**src/rtl/nt_resp_pkg.sv**
```systemverilog
// Shared defaults and FSM state encoding for the Nt-node response compactor.
package nt_resp_pkg;

    localparam int unsigned SIG_W_DEF = 16;
    localparam logic [15:0] POLY_DEF  = 16'h1021;
    localparam int unsigned CNT_W_DEF = 9;

    typedef enum logic [1:0] {
        IDLE = 2'd0,
        RUN  = 2'd1,
        DONE = 2'd2
    } state_t;

endpackage

```
**src/rtl/nt_misr_step.sv**
```systemverilog
// One serial-input MISR step: shift left, fold the MSB through POLY, inject resp_in at bit 0.
module nt_misr_step #(
    parameter int unsigned     SIG_W = 16,
    parameter logic [SIG_W-1:0] POLY = 16'h1021
) (
    input  logic [SIG_W-1:0] sig,
    input  logic             resp_in,
    output logic [SIG_W-1:0] sig_next
);

    always_comb begin
        sig_next = {sig[SIG_W-2:0], 1'b0}
                 ^ (sig[SIG_W-1] ? POLY : '0)
                 ^ {{(SIG_W-1){1'b0}}, resp_in};
    end

endmodule

```
**src/rtl/nt_resp_compactor.sv**
```systemverilog
// Compacts a windowed stream of single-bit node responses into a MISR signature
// and compares it against a golden value at the end of each window.
module nt_resp_compactor
    import nt_resp_pkg::*;
#(
    parameter int unsigned      SIG_W = SIG_W_DEF,
    parameter logic [SIG_W-1:0] POLY  = SIG_W'(POLY_DEF),
    parameter int unsigned      CNT_W = CNT_W_DEF
) (
    input  logic             I1470_clk,
    input  logic             I1477_rst,
    input  logic             start,
    input  logic [7:0]       win_len,
    input  logic [SIG_W-1:0] golden_sig,
    input  logic             resp_in,
    input  logic             resp_valid,
    output logic [SIG_W-1:0] sig,
    output logic             busy,
    output logic             done,
    output logic             mismatch,
    output logic             alarm
);

    state_t             state_q, state_d;
    logic [SIG_W-1:0]   sig_d;
    logic [SIG_W-1:0]   sig_step;
    logic [CNT_W-1:0]   cnt_q, cnt_d;
    logic [CNT_W-1:0]   target;
    logic [7:0]         wl_q, wl_d;
    logic [SIG_W-1:0]   gold_q, gold_d;
    logic               mismatch_d;
    logic               alarm_d;

    nt_misr_step #(
        .SIG_W (SIG_W),
        .POLY  (POLY)
    ) u_misr_step (
        .sig      (sig),
        .resp_in  (resp_in),
        .sig_next (sig_step)
    );

    // A latched length of zero selects the full 256-sample window.
    assign target = (wl_q == 8'd0) ? CNT_W'(256) : CNT_W'(wl_q);

    always_ff @(posedge I1470_clk) begin
        if (I1477_rst) begin
            state_q <= IDLE;
        end else begin
            state_q <= state_d;
        end
    end

    // Next-state and datapath update.
    always_comb begin
        state_d    = state_q;
        sig_d      = sig;
        cnt_d      = cnt_q;
        wl_d       = wl_q;
        gold_d     = gold_q;
        mismatch_d = mismatch;
        alarm_d    = alarm;

        case (state_q)
            IDLE, DONE: begin
                if (state_q == DONE) begin
                    state_d = IDLE;
                end
                if (start) begin
                    state_d    = RUN;
                    wl_d       = win_len;
                    gold_d     = golden_sig;
                    sig_d      = '0;
                    cnt_d      = '0;
                    mismatch_d = 1'b0;
                end
            end
            RUN: begin
                if (resp_valid) begin
                    sig_d = sig_step;
                    cnt_d = cnt_q + CNT_W'(1);
                    if (cnt_d == target) begin
                        state_d    = DONE;
                        mismatch_d = (sig_step != gold_q);
                        alarm_d    = alarm | mismatch_d;
                    end
                end
            end
            default: begin
                state_d = IDLE;
            end
        endcase
    end

    always_ff @(posedge I1470_clk) begin
        if (I1477_rst) begin
            sig      <= '0;
            cnt_q    <= '0;
            wl_q     <= '0;
            gold_q   <= '0;
            mismatch <= 1'b0;
            alarm    <= 1'b0;
            busy     <= 1'b0;
            done     <= 1'b0;
        end else begin
            sig      <= sig_d;
            cnt_q    <= cnt_d;
            wl_q     <= wl_d;
            gold_q   <= gold_d;
            mismatch <= mismatch_d;
            alarm    <= alarm_d;
            busy     <= (state_d == RUN);
            done     <= (state_d == DONE);
        end
    end

endmodule

```
**config.mk**
```make
export PLATFORM = asap7
export DESIGN_NAME = nt_resp_compactor
export DESIGN_NICKNAME = d
export VERILOG_FILES = /design/src/rtl/nt_resp_pkg.sv /design/src/rtl/nt_misr_step.sv /design/src/rtl/nt_resp_compactor.sv
export SDC_FILE = /design/constraint.sdc
export NUM_CORES = 1
export LEC_CHECK = 0
export BUFFER_PORTS_ARGS = -buffer_cell BUFx3_ASAP7_75t_R
export CORE_ASPECT_RATIO = 1.75
export CORE_MARGIN = 1.5
export CORE_UTILIZATION = 62
export CORNER = BC
export CTS_CLUSTER_SIZE = 8
export DETAILED_ROUTE_END_ITERATION = 12
export GPL_TIMING_DRIVEN = 0
export PLACE_DENSITY = 0.89
export REMOVE_ABC_BUFFERS = 1
export SLEW_MARGIN = 10
export SYNTH_ARGS = -nofsm -noshare
export SYNTH_HDL_FRONTEND = slang
export SYNTH_SLANG_ARGS = --single-unit
```
**constraint.sdc**
```tcl
# times in ps, capacitances in fF
create_clock -name I1470_clk -period 560 [get_ports I1470_clk]
set_input_delay 56 -clock I1470_clk [delete_from_list [all_inputs] [get_ports I1470_clk]]
set_output_delay 56 -clock I1470_clk [all_outputs]
set_load 1 [all_outputs]
```
**asap7_excerpts/config.mk**
```make
# Excerpt of asap7/config.mk
# The design's config.mk overrides what is set with ?=.
export DONT_USE_CELLS          = *x1p*_ASAP7* *xp*_ASAP7*
export DONT_USE_CELLS          += SDF* ICG*
export IO_PLACER_H             ?= M4
export IO_PLACER_V             ?= M5
export PLACE_DENSITY ?= 0.60
export MIN_ROUTING_LAYER       ?= M2
export MIN_CLK_ROUTING_LAYER   ?= M4
export MAX_ROUTING_LAYER       ?= M7
```
**asap7_excerpts/tech.lef**
```lef
# Excerpt of asap7/lef/asap7_tech_1x_201209.lef
LAYER M2
  TYPE ROUTING ;
  DIRECTION HORIZONTAL ;
  WIDTH 0.018 ;
  PITCH 0.045 0.036 ;
END M2
LAYER M3
  TYPE ROUTING ;
  DIRECTION VERTICAL ;
  PITCH 0.036 ;
  WIDTH 0.018 ;
END M3
LAYER M4
  TYPE ROUTING ;
  DIRECTION HORIZONTAL ;
  PITCH 0.048 ;
  WIDTH 0.024 ;
END M4
LAYER M5
  TYPE ROUTING ;
  DIRECTION VERTICAL ;
  PITCH 0.048 ;
  WIDTH 0.024 ;
END M5
LAYER M6
  TYPE ROUTING ;
  DIRECTION HORIZONTAL ;
  PITCH 0.064 ;
  WIDTH 0.032 ;
END M6
LAYER M7
  TYPE ROUTING ;
  DIRECTION VERTICAL ;
  PITCH 0.064 ;
  WIDTH 0.032 ;
  TYPE ROUTING ;
  DIRECTION VERTICAL ;
END M7
# Excerpt of asap7/lef/asap7sc7p5t_28_R_1x_220121a.lef
SITE asap7sc7p5t
  CLASS CORE ;
  SIZE 0.054 BY 0.270 ;
END asap7sc7p5t
```
**asap7_excerpts/setRC.tcl**
```tcl
# Excerpt of asap7/setRC.tcl
# kohm/um and fF/um, for estimates until the routed wires are extracted.
set_layer_rc -layer M2 -resistance 4.62311E-02 -capacitance 1.84542E-01
set_layer_rc -layer M3 -resistance 3.63251E-02 -capacitance 1.53955E-01
set_layer_rc -layer M4 -resistance 2.03083E-02 -capacitance 1.89434E-01
set_layer_rc -layer M5 -resistance 1.93005E-02 -capacitance 1.71593E-01
set_layer_rc -layer M6 -resistance 1.18619E-02 -capacitance 1.76146E-01
set_layer_rc -layer M7 -resistance 1.25311E-02 -capacitance 1.47030E-01
set_wire_rc -signal -resistance 3.23151E-02 -capacitance 1.73323E-01
set_wire_rc -clock -resistance 5.13971E-02 -capacitance 1.44549E-01
```
**asap7_excerpts/cells.lib**
```liberty
/* Excerpt of the cell library that the flow read, with its values unchanged. It holds, for a
   selection of cell families, the type with the most total area after synthesis (run 1). Some cells
   of the worst setup path after layout (run 1) are included. Some of that path's arcs have their
   delay table, with only the index points near the path's slews and loads. Where several tables fit
   an arc's edges, the slowest sets its delay; tables that set no delay on this path are left out.
   The other tables are samples, cut to their first index points. All files have the units and
   conditions of the first. Everything else is left out. */
/* asap7/lib/NLDM/asap7sc7p5t_INVBUF_RVT_FF_nldm_220122.lib.gz */
library (asap7sc7p5t_INVBUF_RVT_FF_nldm_211120) {
  delay_model : table_lookup;
  capacitive_load_unit (1,ff);
  leakage_power_unit : "1pW";
  time_unit : "1ps";
  voltage_unit : "1V";
  nom_temperature : 0;
  nom_voltage : 0.77;
  operating_conditions (PVT_0P77V_0C) {
    process : 1;
    temperature : 0;
    voltage : 0.77;
  }
  lu_table_template (delay_template_7x7_x1) {
    variable_1 : input_net_transition;
    variable_2 : total_output_net_capacitance;
  }
  cell (INVx1_ASAP7_75t_R) {
    area : 0.04374;
    pin (Y) {
      direction : output;
      function : "!A";
      max_capacitance : 46.08;
      timing () {
        related_pin : "A";
        timing_sense : negative_unate;
        timing_type : combinational;
        cell_fall (delay_template_7x7_x1) {
          index_1 ("10, 20, 40");
          index_2 ("0.72, 1.44, 2.88");
          values ( \
            "5.91043, 7.93671, 11.3697", \
            "7.4414, 10.1602, 14.3589", \
            "9.35102, 13.0167, 18.6943" \
          );
        }
      }
    }
    pin (A) {
      direction : input;
      capacitance : 0.683716;
    }
  }
}
/* asap7/lib/NLDM/asap7sc7p5t_OA_RVT_FF_nldm_211120.lib.gz */
library (asap7sc7p5t_OA_RVT_FF_nldm_211120) {
  lu_table_template (delay_template_7x7_x1) {
    variable_1 : input_net_transition;
    variable_2 : total_output_net_capacitance;
  }
  cell (OA211x2_ASAP7_75t_R) {
    area : 0.11664;
    leakage_power () {
      value : 109.87;
    }
    pin (Y) {
      direction : output;
      function : "(A1 * B * C) + (A2 * B * C)";
      max_capacitance : 92.16;
    }
    pin (A1) {
      direction : input;
      capacitance : 0.541166;
    }
    pin (A2) {
      direction : input;
      capacitance : 0.570419;
    }
    pin (B) {
      direction : input;
      capacitance : 0.437017;
    }
    pin (C) {
      direction : input;
      capacitance : 0.447261;
    }
  }
  cell (OA21x2_ASAP7_75t_R) {
    area : 0.10206;
    pin (Y) {
      direction : output;
      function : "(A1 * B) + (A2 * B)";
      max_capacitance : 92.16;
      timing () {
        related_pin : "A1";
        timing_sense : positive_unate;
        timing_type : combinational;
        cell_fall (delay_template_7x7_x1) {
          index_1 ("5, 10, 20");
          index_2 ("1.44, 2.88");
          values ( \
            "16.9888, 19.4744", \
            "18.0556, 20.5361", \
            "20.2547, 22.7275" \
          );
        }
      }
      timing () {
        related_pin : "B";
        timing_sense : positive_unate;
        timing_type : combinational;
        when : "(A1 * !A2)";
        cell_rise (delay_template_7x7_x1) {
          index_1 ("20, 40, 80, 160");
          index_2 ("1.44, 2.88");
          values ( \
            "18.9316, 21.4773", \
            "21.713, 24.3251", \
            "25.7161, 28.3808", \
            "31.0501, 33.8855" \
          );
        }
      }
    }
    pin (A1) {
      direction : input;
      capacitance : 0.618357;
    }
    pin (A2) {
      direction : input;
      capacitance : 0.64849;
    }
    pin (B) {
      direction : input;
      capacitance : 0.636321;
    }
  }
}
/* asap7/lib/NLDM/asap7sc7p5t_SIMPLE_RVT_FF_nldm_211120.lib.gz */
library (asap7sc7p5t_SIMPLE_RVT_FF_nldm_250407) {
  lu_table_template (delay_template_7x7) {
    variable_1 : input_net_transition;
    variable_2 : total_output_net_capacitance;
  }
  power_lut_template (power_template_7x7) {
    variable_1 : input_transition_time;
    variable_2 : total_output_net_capacitance;
  }
  cell (NAND2x1_ASAP7_75t_R) {
    area : 0.08748;
    cell_leakage_power : 73.0228;
    leakage_power () {
      value : 73.0228;
    }
    pin (Y) {
      direction : output;
      function : "(!A) + (!B)";
      max_capacitance : 46.08;
      timing () {
        related_pin : "B";
        timing_sense : negative_unate;
        timing_type : combinational;
        cell_rise (delay_template_7x7) {
          index_1 ("40, 80, 160");
          index_2 ("2.88, 5.76, 11.52, 23.04");
          values ( \
            "22.7989, 31.8865, 47.2529, 77.6117", \
            "30.6842, 42.7136, 61.0688, 91.7357", \
            "42.1948, 58.0262, 82.2779, 119.461" \
          );
        }
      }
    }
    pin (A) {
      direction : input;
      capacitance : 1.07898;
    }
    pin (B) {
      direction : input;
      capacitance : 1.08055;
    }
  }
  cell (NOR2x1_ASAP7_75t_R) {
    area : 0.08748;
    pin (Y) {
      direction : output;
      function : "(!A * !B)";
      max_capacitance : 46.08;
      timing () {
        related_pin : "B";
        timing_sense : negative_unate;
        timing_type : combinational;
        cell_fall (delay_template_7x7) {
          index_1 ("10, 20, 40");
          index_2 ("0.72, 1.44");
          values ( \
            "7.09374, 9.07232", \
            "8.81029, 11.4265", \
            "11.1162, 14.5169" \
          );
        }
      }
    }
    pin (A) {
      direction : input;
      capacitance : 1.08944;
    }
    pin (B) {
      direction : input;
      capacitance : 1.10419;
    }
  }
  cell (OR3x1_ASAP7_75t_R) {
    area : 0.08748;
    pin (Y) {
      direction : output;
      function : "(A) + (B) + (C)";
      max_capacitance : 46.08;
      timing () {
        related_pin : "A";
        timing_sense : positive_unate;
        timing_type : combinational;
        cell_fall (delay_template_7x7) {
          index_1 ("10, 20");
          index_2 ("5.76, 11.52, 23.04, 46.08");
          values ( \
            "33.4353, 47.1098, 73.841, 127.065", \
            "36.2849, 49.9621, 76.7037, 129.928" \
          );
        }
      }
    }
    pin (A) {
      direction : input;
      capacitance : 0.653695;
    }
    pin (B) {
      direction : input;
      capacitance : 0.613187;
    }
    pin (C) {
      direction : input;
      capacitance : 0.646268;
    }
  }
  cell (XOR2x2_ASAP7_75t_R) {
    area : 0.16038;
    cell_leakage_power : 157.72;
    leakage_power () {
      value : 157.72;
    }
    pin (Y) {
      direction : output;
      function : "(A * !B) + (!A * B)";
      max_capacitance : 92.16;
      internal_power () {
        related_pin : "B";
        rise_power (power_template_7x7) {
          index_1 ("5, 10, 20");
          index_2 ("1.44, 2.88");
          values ( \
            "1.3127, 1.32641", \
            "1.30027, 1.31675", \
            "1.29323, 1.30869" \
          );
        }
      }
    }
    pin (A) {
      direction : input;
      capacitance : 0.995826;
    }
    pin (B) {
      direction : input;
      capacitance : 1.08174;
    }
  }
}
/* asap7/lib/NLDM/asap7sc7p5t_SEQ_RVT_FF_nldm_220123.lib */
library (asap7sc7p5t_SEQ_RVT_FF_nldm_220123) {
  lu_table_template (delay_template_7x7) {
    variable_1 : input_net_transition;
    variable_2 : total_output_net_capacitance;
  }
  power_lut_template (passive_power_template_7x1) {
    variable_1 : input_transition_time;
  }
  cell (DFFHQNx1_ASAP7_75t_R) {
    area : 0.2916;
    leakage_power () {
      value : 150.698;
    }
    pin (QN) {
      direction : output;
      function : "IQN";
      max_capacitance : 46.08;
      timing () {
        related_pin : "CLK";
        timing_sense : non_unate;
        timing_type : rising_edge;
        cell_rise (delay_template_7x7) {
          index_1 ("20, 40");
          index_2 ("1.44, 2.88, 5.76");
          values ( \
            "41.225, 46.6707, 55.7888", \
            "44.9369, 50.3807, 59.4977" \
          );
        }
      }
    }
    pin (CLK) {
      direction : input;
      capacitance : 0.52201;
      internal_power () {
        when : "(!D * !QN)";
        fall_power (passive_power_template_7x1) {
          index_1 ("5, 10, 20");
          values ( \
            "0.729938, 0.724046, 0.718802" \
          );
        }
      }
    }
    pin (D) {
      direction : input;
      capacitance : 0.62135;
    }
    ff (IQN,IQNN) {
      clocked_on : "CLK";
      next_state : "!D";
    }
  }
}
```
Use of the excerpt's cells after synthesis (run 1):

Cells by type
* DFFHQNx1: count 53, area of all instances 15.455 um^2
* XOR2x2: count 20, area of all instances 3.208 um^2
* OA211x2: count 26, area of all instances 3.033 um^2
* NAND2x1: count 30, area of all instances 2.624 um^2
* OA21x2: count 23, area of all instances 2.347 um^2
* INVx1: count 35, area of all instances 1.531 um^2
* OR3x1: count 9, area of all instances 0.787 um^2
* NOR2x1: count 7, area of all instances 0.612 um^2
* types not in the excerpt (24): count 124, area of all instances 12.685 um^2
* total: count 327, area of all instances 42.282 um^2

Slew, load and delay along the final worst setup path (run 1):

Extracted parasitics: loads include the wires, and delays are computed at the effective capacitance, not at the whole load.

* kind: register to register
* launch clock arrival: 43.7 ps

Arc by arc
* DFFHQNx1: arc CLK -> QN, edges rise -> rise, wire delay to the input 0.0 ps, input transition 21.5 ps, load 2.29 fF, cell delay 44.6 ps, arrival at the output 88.4 ps
* INVx1: arc A -> Y, edges rise -> fall, wire delay to the input 0.3 ps, input transition 22.7 ps, load 1.56 fF, cell delay 10.9 ps, arrival at the output 99.5 ps
* OR3x1: arc A -> Y, edges fall -> fall, wire delay to the input 0.1 ps, input transition 13.3 ps, load 20.85 fF, cell delay 65.0 ps, arrival at the output 164.5 ps
* NAND2x1: arc B -> Y, edges fall -> rise, wire delay to the input 6.8 ps, input transition 118.2 ps, load 8.37 fF, cell delay 59.1 ps, arrival at the output 230.4 ps
* OA21x2: arc B -> Y, edges rise -> rise, wire delay to the input 1.2 ps, input transition 78.1 ps, load 1.17 fF, cell delay 25.0 ps, arrival at the output 256.6 ps
* NOR2x1: arc B -> Y, edges rise -> fall, wire delay to the input 0.1 ps, input transition 10.9 ps, load 0.63 fF, cell delay 7.0 ps, arrival at the output 263.7 ps
* OA21x2: arc A1 -> Y, edges fall -> fall, wire delay to the input 0.0 ps, input transition 15.2 ps, load 0.72 fF, cell delay 17.9 ps, arrival at the output 281.7 ps

* data arrival time: 281.7 ps
* data required time: 604.2 ps
* slack: 322.4 ps

==> flow_summary.ini, run 1 <==
[die]
initial_utilization_pct = 63.0
die_h_microns = 13.9
num_rows = 40
die_area_sq_um = 129
ios = 49
die_x_microns = 9.24
core-area_sq_um = 67.1

[timing]
final.setup.tns_ps = 0
layout_setup_ws_ps = 322
finClkSkew_ps = 3.16
setup_viol = 0
hold_viol_final = 0
slew_viol_final = 0
slew_headroom_pct = 35.7
rsz0062_at_grt = no
finalCriticalPeriod_ps = 238
fin_crit_sh_pct = 42.4
clock.fmax_ghz = 4.21
worst_pin_slew_ps = 206

[cts]
ctsRootBufferMaster = BUFx4
h-tree-depth = 2
hold_buffers = 0
cts_sinks = 53
clk_pin_slew_ps = 23
ctsResizeCount = 0
cts_buffer_depth = 2
clock_latency_ps = 45
numCtsBuffers = 5
cts_setup_buffers = 0
tritoncts = done

[yosys]
netlist-cell-type-count = 32
synth-compound-area-share_pct = 19.8
synthXorXnorAreaFrac_pct = 8.72
yosysWarnings = 1
synth_seq_cells = 53
synth_commonest_cells = 53 x DFFHQNx1, 35 x INVx1, 30 x NAND2x1
synthSimpleGateAreaFrac_pct = 27.3
synth_top_area_cell = DFFHQNx1
synth_adder_area_share_pct = 0
syn_area_sq_um = 42.3
synth.area.top_cells = DFFHQNx1 37%, XOR2x2 7.6%, OA211x2 7.2%, NAND2x1 6.2%, OA21x2 5.6%
async_reset_ff_share_pct = 0
synthFlopType = DFFHQNx1
yosysSeqAreaShare_pct = 36.6
synth_top_area_share_pct = 36.6
yosysMostFrequentCell = DFFHQNx1
avgSynthCellArea_sq_um = 0.129
syn_inst = 327
synth_comb_area_leader = simple AND/OR/NAND/NOR gates

[outcome]
status = finished, final reports clean

[critical_path]
crit_path_max_fanout = 25
critPathTopFamily = simple AND/OR/NAND/NOR gates
worst-setup-path-type = reg2reg
r2r-start = state_q[1]
required_ps = 604
ff2ff_path_depth = 6
endpoint_kind = flop
ff2ff_setup_slack_ps = 322
critPathLaunchType = flop
worstPathCellList = INVx1 > OR3x1 > NAND2x1 > OA21x2 > NOR2x1 > OA21x2
critPathBufInv = 1
cpPeakStageDelay_ps = 65
worstPathArrival_ps = 282
crit_top_cell = OA21x2
crit_slowest_cell = OR3x1
reg2reg_to = cnt_q[6]

[power_and_ir_drop]
p_leak_nw = 32.7
total_power_uw = 313
ir_drop_uv = 1970
power.density_nw_per_um2 = 6430

[global_routing]
grt_usage_pct = 7.47
grt_max_degree = 47
grt_pass1_vias = 2952
grt_pass1_wl_mm = 1.28
gr-total-overflow = 0

[routing]
m3_wirelength_microns = 441
vias_per_cell = 6.68
drc_errors = 0
drt_iter0_markers = 54
wl_m2_microns = 251
antenna_left = 0
drt_first_pass_iters = 3
dr_total_vias = 2968
routed_wl_microns = 783
wl_per_cell_microns = 1.76
dr_wl_m4_microns = 54

[placed_design]
dpl.hpwl_microns = 584
port_buffers = 48
dpl-instance-area_sq_um = 47.5
gp_congestion = 0.544
pre_cts_slack_ps = 298

[hold_path]
hold_path_depth = 2
hold_end = cnt_q[8]
hold_path_startpoint = I1477_rst
hold_path.class = in2reg

[job]
drv_cap = 0

[final_layout]
area_growth_pct = 15.1
fin_nets = 392
drive_gt1_share_pct = 45.6
n_antenna_cell = 0
final_cell_area_sq_um = 48.7
==> cells in the final DEF (no fill, tap or decap), drive strengths merged, types with 9 or more instances in the layout <==
cell type   n
OR2         9
OA21       23
INV        36
XOR2       20
AND2       20
AO21       12
OR3        10
BUF        56
OA211      26
DFFHQN     53
NAND2      30
AND3       26
==> per-stage QoR <==
stage | std cells | hold WS, ps | utilization, %
floorplan | 307 | 34.1 | -
global placement | 435 | 35.7 | 70.3
detailed placement | 436 | 35.7 | 70.8
CTS | 444 | 21.0 | 72.5
global route | 444 | 20.4 | 72.5
finish | 444 | 20.7 | 72.5
==> kinds of logic (layout without fill, tap and decap cells) <==
group | count (synthesis) | count (layout)
compound gates | 76 | 76
simple gates | 120 | 120
flops | 53 | 53
xor+xnor | 23 | 23
buf+inv | 55 | 92
==> power breakdown <==
group          switching [mW]  total [mW]  internal (mW)  leakage, nW
clock network          0.0476      0.0981         0.0505        0.973
logic                  0.0257      0.0579         0.0321         23.1
registers             0.00709       0.157          0.150         8.64
==> worst reg2reg max path: cells and delay by family (launching register included) <==
kind | cells | stage delay [ps]
compound gates | 2 | 44
buf+inv | 1 | 11
flops | 1 | 45
simple gates | 3 | 138
==> flip-flops by register name (all words and copies together) (netlist names) <==
name and flops:
mismatch 1, sig 16, state_q 2, cnt_q 9, wl_q 8, gold_q 16
alarm 1
==> how the worst max path moves through the flow <==
| stage | start | end | depth (start not counted) |
|---|---|---|---|
| floorplan | start | cnt_q[6] | 5 |
| global placement | start | cnt_q[6] | 6 |
| detailed placement | resp_valid | cnt_q[6] | 7 |
| CTS | state_q[0] | cnt_q[6] | 5 |
| global route | state_q[1] | cnt_q[4] | 6 |
| finish | state_q[1] | cnt_q[6] | 6 |
==> layer usage <==
metal  share of wire (%)  global-route usage (%)
M7                     0                       0
M6                     0                       0
M5                   4.5                    2.93
M4                   6.9                    1.85
M3                    56                    17.6
M2                    32                    13.5
==> final cells by class <==
| class | instances | area (sq um) |
|---|---|---|
| timing repair buffer | 49 | 4.52 |
| inverter | 35 | 1.53 |
| fill | 347 | 18.4 |
| sequential | 53 | 15.5 |
| tap | 80 | 2.33 |
| clock buffer | 7 | 1.06 |
| multi-input combinational | 219 | 23.7 |
| clock inverter | 1 | 0.0729 |
(Power assumes the default switching activity.)
==> run 2: changes to the inputs <==
Settings changed: ABC_AREA set to 1, CORE_UTILIZATION 62 to 58, PLACE_DENSITY 0.89 to 0.84.
Clock period 560 ps to 240 ps, I/O delays scaled along.
==> run 2 against run 1 <==
  * Via count grew 1.9%
  * Critical path type unchanged
  * Sequential power grew 140%
  * Final area grew 6.4%
  * Synthesized cell count grew 3.1%
  * Sequential cell count is the same
  * Core utilization shrank 0.35 points
  * Register-to-register slack lost 310 ps
  * Wire length grew 7.3%
  * Final cell count grew 9.5%
  * Total power grew to 2.6 times the previous value
  * Highest routed layer unchanged
  * Clock power grew 130%
==> flow_summary.ini, run 2 <==
[routing]
drt_iter0_markers = 49
wl_per_cell_microns = 1.73
wl_m2_microns = 279
dr_wl_m4_microns = 61
dr_total_vias = 3023
antenna_left = 0
m3_wirelength_microns = 466
dr.max_layer_used = M5
drc_errors = 0
drt_first_pass_iters = 2
routed_wl_microns = 840
vias_per_cell = 6.22

[critical_path]
worstPathArrival_ps = 267
endpoint_kind = flop
worstPathCellList = NOR2x2 > NAND2x2 > NOR2x2 > XOR2x1 > XOR2x2 > NOR2x1 > AOI21x1 > OAI21x1 > NAND2x1
ff2ff_path_depth = 9
ff2ff_setup_slack_ps = 9
critPathLaunchType = flop
cpPeakStageDelay_ps = 61
worst-setup-path-type = reg2reg
crit_slowest_cell = DFFHQNx2
crit_path_max_fanout = 8
required_ps = 276
crit_top_cell = NOR2x2

[cts]
h-tree-depth = 2
numCtsBuffers = 5
clock_latency_ps = 45
cts_sinks = 53
tritoncts = done
clk_pin_slew_ps = 23
cts_buffer_depth = 2
ctsRootBufferMaster = BUFx4

[outcome]
status = finished, final reports clean

[final_layout]
fin_nets = 432
final_cell_area_sq_um = 51.8
final_cell_mix = 55 x INVx1, 51 x DFFHQNx1, 48 x BUFx3
n_antenna_cell = 0
drive_gt1_share_pct = 44.1
reg_top3 = gold_q: 16 flops, sig: 16 flops, cnt_q: 9 flops
final_common_cell = INVx1
area_growth_pct = 19.6

[timing]
finalCriticalPeriod_ps = 231
hold_viol_final = 0
slew_headroom_pct = 37.6
worst_pin_slew_ps = 200
layout_setup_ws_ps = 9.28
rsz0062_at_grt = no
finClkSkew_ps = 3.30
setup_viol = 0
fin_crit_sh_pct = 96.1
slew_viol_final = 0
clock.fmax_ghz = 4.33

[hold_path]
hold_path.class = in2reg
hold_path_depth = 3

[yosys]
syn_area_sq_um = 43.3
syn_inst = 337
async_reset_ff_share_pct = 0
synthFlopType = DFFHQNx1
netlist-cell-type-count = 26
yosysSeqAreaShare_pct = 35.7
avgSynthCellArea_sq_um = 0.128
yosysMostFrequentCell = INVx1
synth_seq_cells = 53
yosysWarnings = 1
synth_commonest_cells = 56 x INVx1, 53 x DFFHQNx1, 40 x OA21x2
synth_top_area_share_pct = 35.7
synth.area.top_cells = DFFHQNx1 36%, OA21x2 9.4%, INVx1 5.7%, XOR2x2 5.2%, NAND2x1 4.6%
synth_top_area_cell = DFFHQNx1

[power_and_ir_drop]
total_power_uw = 801
p_sw_share_pct = 28.4
pwr-share-clk_pct = 28.7
combPwrFrac_pct = 24.1
p_int_uw = 574
p_leak_nw = 32.5
seqPwrFrac_pct = 47.2
ir_drop_uv = 6130
power.density_nw_per_um2 = 15500
p_sw_uw = 227

[die]
die_area_sq_um = 138
die_h_microns = 14.4
initial_utilization_pct = 60.4
core-area_sq_um = 71.7
die_x_microns = 9.53
num_rows = 41
ios = 49

[placed_design]
dpl.hpwl_microns = 621
gp_congestion = 0.544
pre_cts_slack_ps = -41.0
dpl-instance-area_sq_um = 48.6
port_buffers = 48

[global_routing]
grt_max_degree = 42
grt_usage_pct = 7.72
grt_pass1_wl_mm = 1.36
gr-total-overflow = 0
grt_pass1_vias = 2979

[job]
drv_cap = 0
==> run 2: worst paths after layout <==
path	from	end
setup reg to reg	cnt_q[0]	mismatch
setup / recovery	cnt_q[0]	mismatch
hold / removal	win_len[2]	wl_q[2]
hold reg to reg	alarm	alarm
==> run 2: layout make-up <==
cell class	instances	area, sq um
clock buffer	6	0.948
fill	380	19.9
clock inverter	2	0.175
inverter	56	2.46
multi-input combinational	214	24.3
sequential	53	15.5
timing repair buffer	73	6.02
tap	82	2.39
==> run 2: power groups by stage <==
| stage | clock network, mW | registers, mW | logic [mW] |
|---|---|---|---|
| CTS | 0.231 | 0.378 | 0.193 |
| global route | 0.238 | 0.380 | 0.201 |
| global placement | 0 | 0.391 | 0.182 |
| floorplan | 0 | 0.389 | 0.145 |
| detailed placement | 0 | 0.391 | 0.183 |
| finish | 0.230 | 0.378 | 0.193 |
==> run 2: layer usage <==
metal  vias up  track usage [%]
M7           -                0
M6           0                0
M5           0             2.64
M4          28             2.68
M3         127             18.0
M2        1630             13.8
M1        1238                -
==> run 2: kinds of logic (layout without fill, tap and decap cells) <==
group                     after synthesis  in the layout  share of synthesized area (%)
buffers and inverters                  71            137                           8.55
DFF                                    53             53                           35.7
AOI/OAI and AO/OA                     103            103                           26.7
xor gates and xnor gates               25             25                           9.29
and+or+nand+nor                        85             86                           19.8
==> run 2: timing repair <==
| action | in CTS | in global routing |
|---|---|---|
| resized for setup | 3 | 2 |
| hold buffers | 25 | 0 |
| hold endpoints to repair | 25 | 0 |
| endpoints found under the setup margin | 21 | 3 |
| gates cloned | 1 | 0 |
| setup buffers | 0 | 0 |
| pin swaps | 1 | 0 |
==> run 2: worst max-delay path, delay by kind of cell (launching register included) <==
kind / cells / cell delay, ps
flops: 1 / 61
compound gates: 2 / 24
xor+xnor: 2 / 47
simple gates: 5 / 86
==> run 2: per-stage QoR <==
stage / std cells / hold WS [ps] / utilization [%] / TNS (ps)
after floorplan: 322 / 28.9 / - / 0
after global placement: 452 / 40.2 / 67.8 / -309
after CTS: 486 / 1.88 / 72.2 / 0
after global routing: 486 / 0.805 / 72.2 / 0
after detailed placement: 452 / 40.2 / 67.8 / -342
final: 486 / 2.10 / 72.2 / 0
==> run 3: changes to the inputs <==
Settings changed: CORE_ASPECT_RATIO 1.75 to 1.2.
==> run 3 against run 2 <==
  * Combinational power about the same
  * Sequential power about the same
  * First-iteration DRC count decreased by 18%
  * Sequential share of layout area increased by 0.30 points
==> flow_summary.ini, run 3 (same netlist as run 2, synthesis figures left out) <==
[timing]
slew_headroom_pct = 36.8
final.setup.tns_ps = 0
rsz0062_at_grt = no
clock.fmax_ghz = 4.32
worst_pin_slew_ps = 202
hold_viol_final = 0
setup_viol = 0
slew_viol_final = 0
finalCriticalPeriod_ps = 232
fin_crit_sh_pct = 96.5
finClkSkew_ps = 3.83

[routing]
drt_first_pass_iters = 3
drc_errors = 0
routed_wl_microns = 820
drt_iter0_markers = 40
vias_per_cell = 6.39
antenna_left = 0
dr_total_vias = 3015
wl_per_cell_microns = 1.74

[final_layout]
final_common_cell = INVx1
drive_gt1_share_pct = 44.1
reg_top3 = gold_q: 16 flops, sig: 16 flops, cnt_q: 9 flops
final_cell_mix = 55 x INVx1, 52 x DFFHQNx1, 48 x BUFx3
area_growth_pct = 18.3
fin_nets = 432
n_antenna_cell = 0

[cts]
clock_latency_ps = 44
tritoncts = done
cts_buffer_depth = 2
cts_sinks = 53
numCtsBuffers = 5
h-tree-depth = 2
clk_pin_slew_ps = 36
ctsRootBufferMaster = BUFx2

[die]
core-area_sq_um = 71.9
num_rows = 34
die_area_sq_um = 136
initial_utilization_pct = 60.2
die_x_microns = 10.9
die_h_microns = 12.5
ios = 49

[critical_path]
critPathLaunchType = flop
ff2ff_setup_slack_ps = 8
ff2ff_path_depth = 9
r2r-start = cnt_q[1]
crit_path_max_fanout = 6
reg2reg_to = mismatch
required_ps = 274
worst-setup-path-type = reg2reg
worstPathArrival_ps = 265
endpoint_kind = flop

[outcome]
status = finished, final reports clean

[global_routing]
grt_max_degree = 42
grt_usage_pct = 7.53
gr-total-overflow = 0
grt_pass1_vias = 2970
grt_pass1_wl_mm = 1.35

[placed_design]
gp_congestion = 0.566
dpl.hpwl_microns = 600
port_buffers = 48

[power_and_ir_drop]
total_power_uw = 781
power.density_nw_per_um2 = 15200
ir_drop_uv = 4220
p_leak_nw = 32.3

[hold_path]
hold_path_startpoint = golden_sig[10]
hold_end = gold_q[10]
hold_path_depth = 3
hold_path.class = in2reg

[job]
drv_cap = 0
[run 3: cell types whose count changed in the layout (fill, tap and decap cells not counted), sizes merged]
cell,delta
BUF,+2
INV,-1
NOR2,-1
[run 3: metrics by stage]
stage               std cells  worst slack (ps)  hold WS [ps]  area, sq um  util (%)
finish                    472              8.37          2.56         51.2      71.3
floorplan                 322              10.9          28.9         42.0         -
global placement          438             -36.7          40.2         48.2      67.1
global route              472             0.453        0.0321         51.2      71.3
detailed placement        438             -35.8          40.3         48.2      67.1
CTS                       470              8.55        0.0278         51.1      71.1
[run 3: cell type report]
type	instances	area, sq um
timing repair buffer	74	6.09
clock inverter	1	0.0729
inverter	56	2.46
fill	363	20.7
sequential	53	15.5
tap	68	1.98
multi-input combinational	213	24.2
clock buffer	7	0.919
[run 3: worst max-delay path, cell delays in order (launching register included)]
cell,delay (ps)
DFFHQNx1,64
NOR2x2,26
NAND2x2,24
NOR2x2,15
XOR2x1,20
XOR2x2,27
NOR2x1,11
AOI21x1,14
OAI21x1,10
NAND2x1,9
[run 3: power breakdown]
group / switching, mW / leakage (nW) / internal [mW] / total [mW]
registers: 0.0209 / 8.67 / 0.358 / 0.379
logic: 0.0873 / 22.8 / 0.105 / 0.192
clock network: 0.113 / 0.810 / 0.0970 / 0.210
total: 0.221 / 32.3 / 0.560 / 0.781
[run 3: per-layer routing]
metal  wire length (microns)  vias to the layer above  global-route usage (%)
M6                         0                        0                       0
M1                         -                     1236                       -
M3                       409                      161                    16.0
M7                         0                        -                       0
M5                        38                        0                    2.48
M4                        77                       30                    2.67
M2                       294                     1588                    15.3
[run 3: worst max-delay path by stage]
| stage | cells after the start | to | from | slack (ps) |
|---|---|---|---|---|
| 6_report | 9 | mismatch | cnt_q[1] | 8 |
| 5_1_grt | 9 | mismatch | cnt_q[1] | 0.5 |
| 4_1_cts | 9 | mismatch | cnt_q[1] | 9 |
| 3_5_place_dp | 6 | sig[12] | state_q[0] | -36 |
| 3_3_place_gp | 6 | sig[12] | state_q[0] | -37 |
| 2_1_floorplan | 6 | sig[12] | state_q[0] | 11 |
[run 3: timing repair]
item | 4_1_cts | 5_1_grt
hold endpoints to repair | 24 | 2
setup buffers | 0 | 0
gates resized for setup | 4 | 0
hold buffers | 24 | 2
setup endpoints to repair | 29 | 0
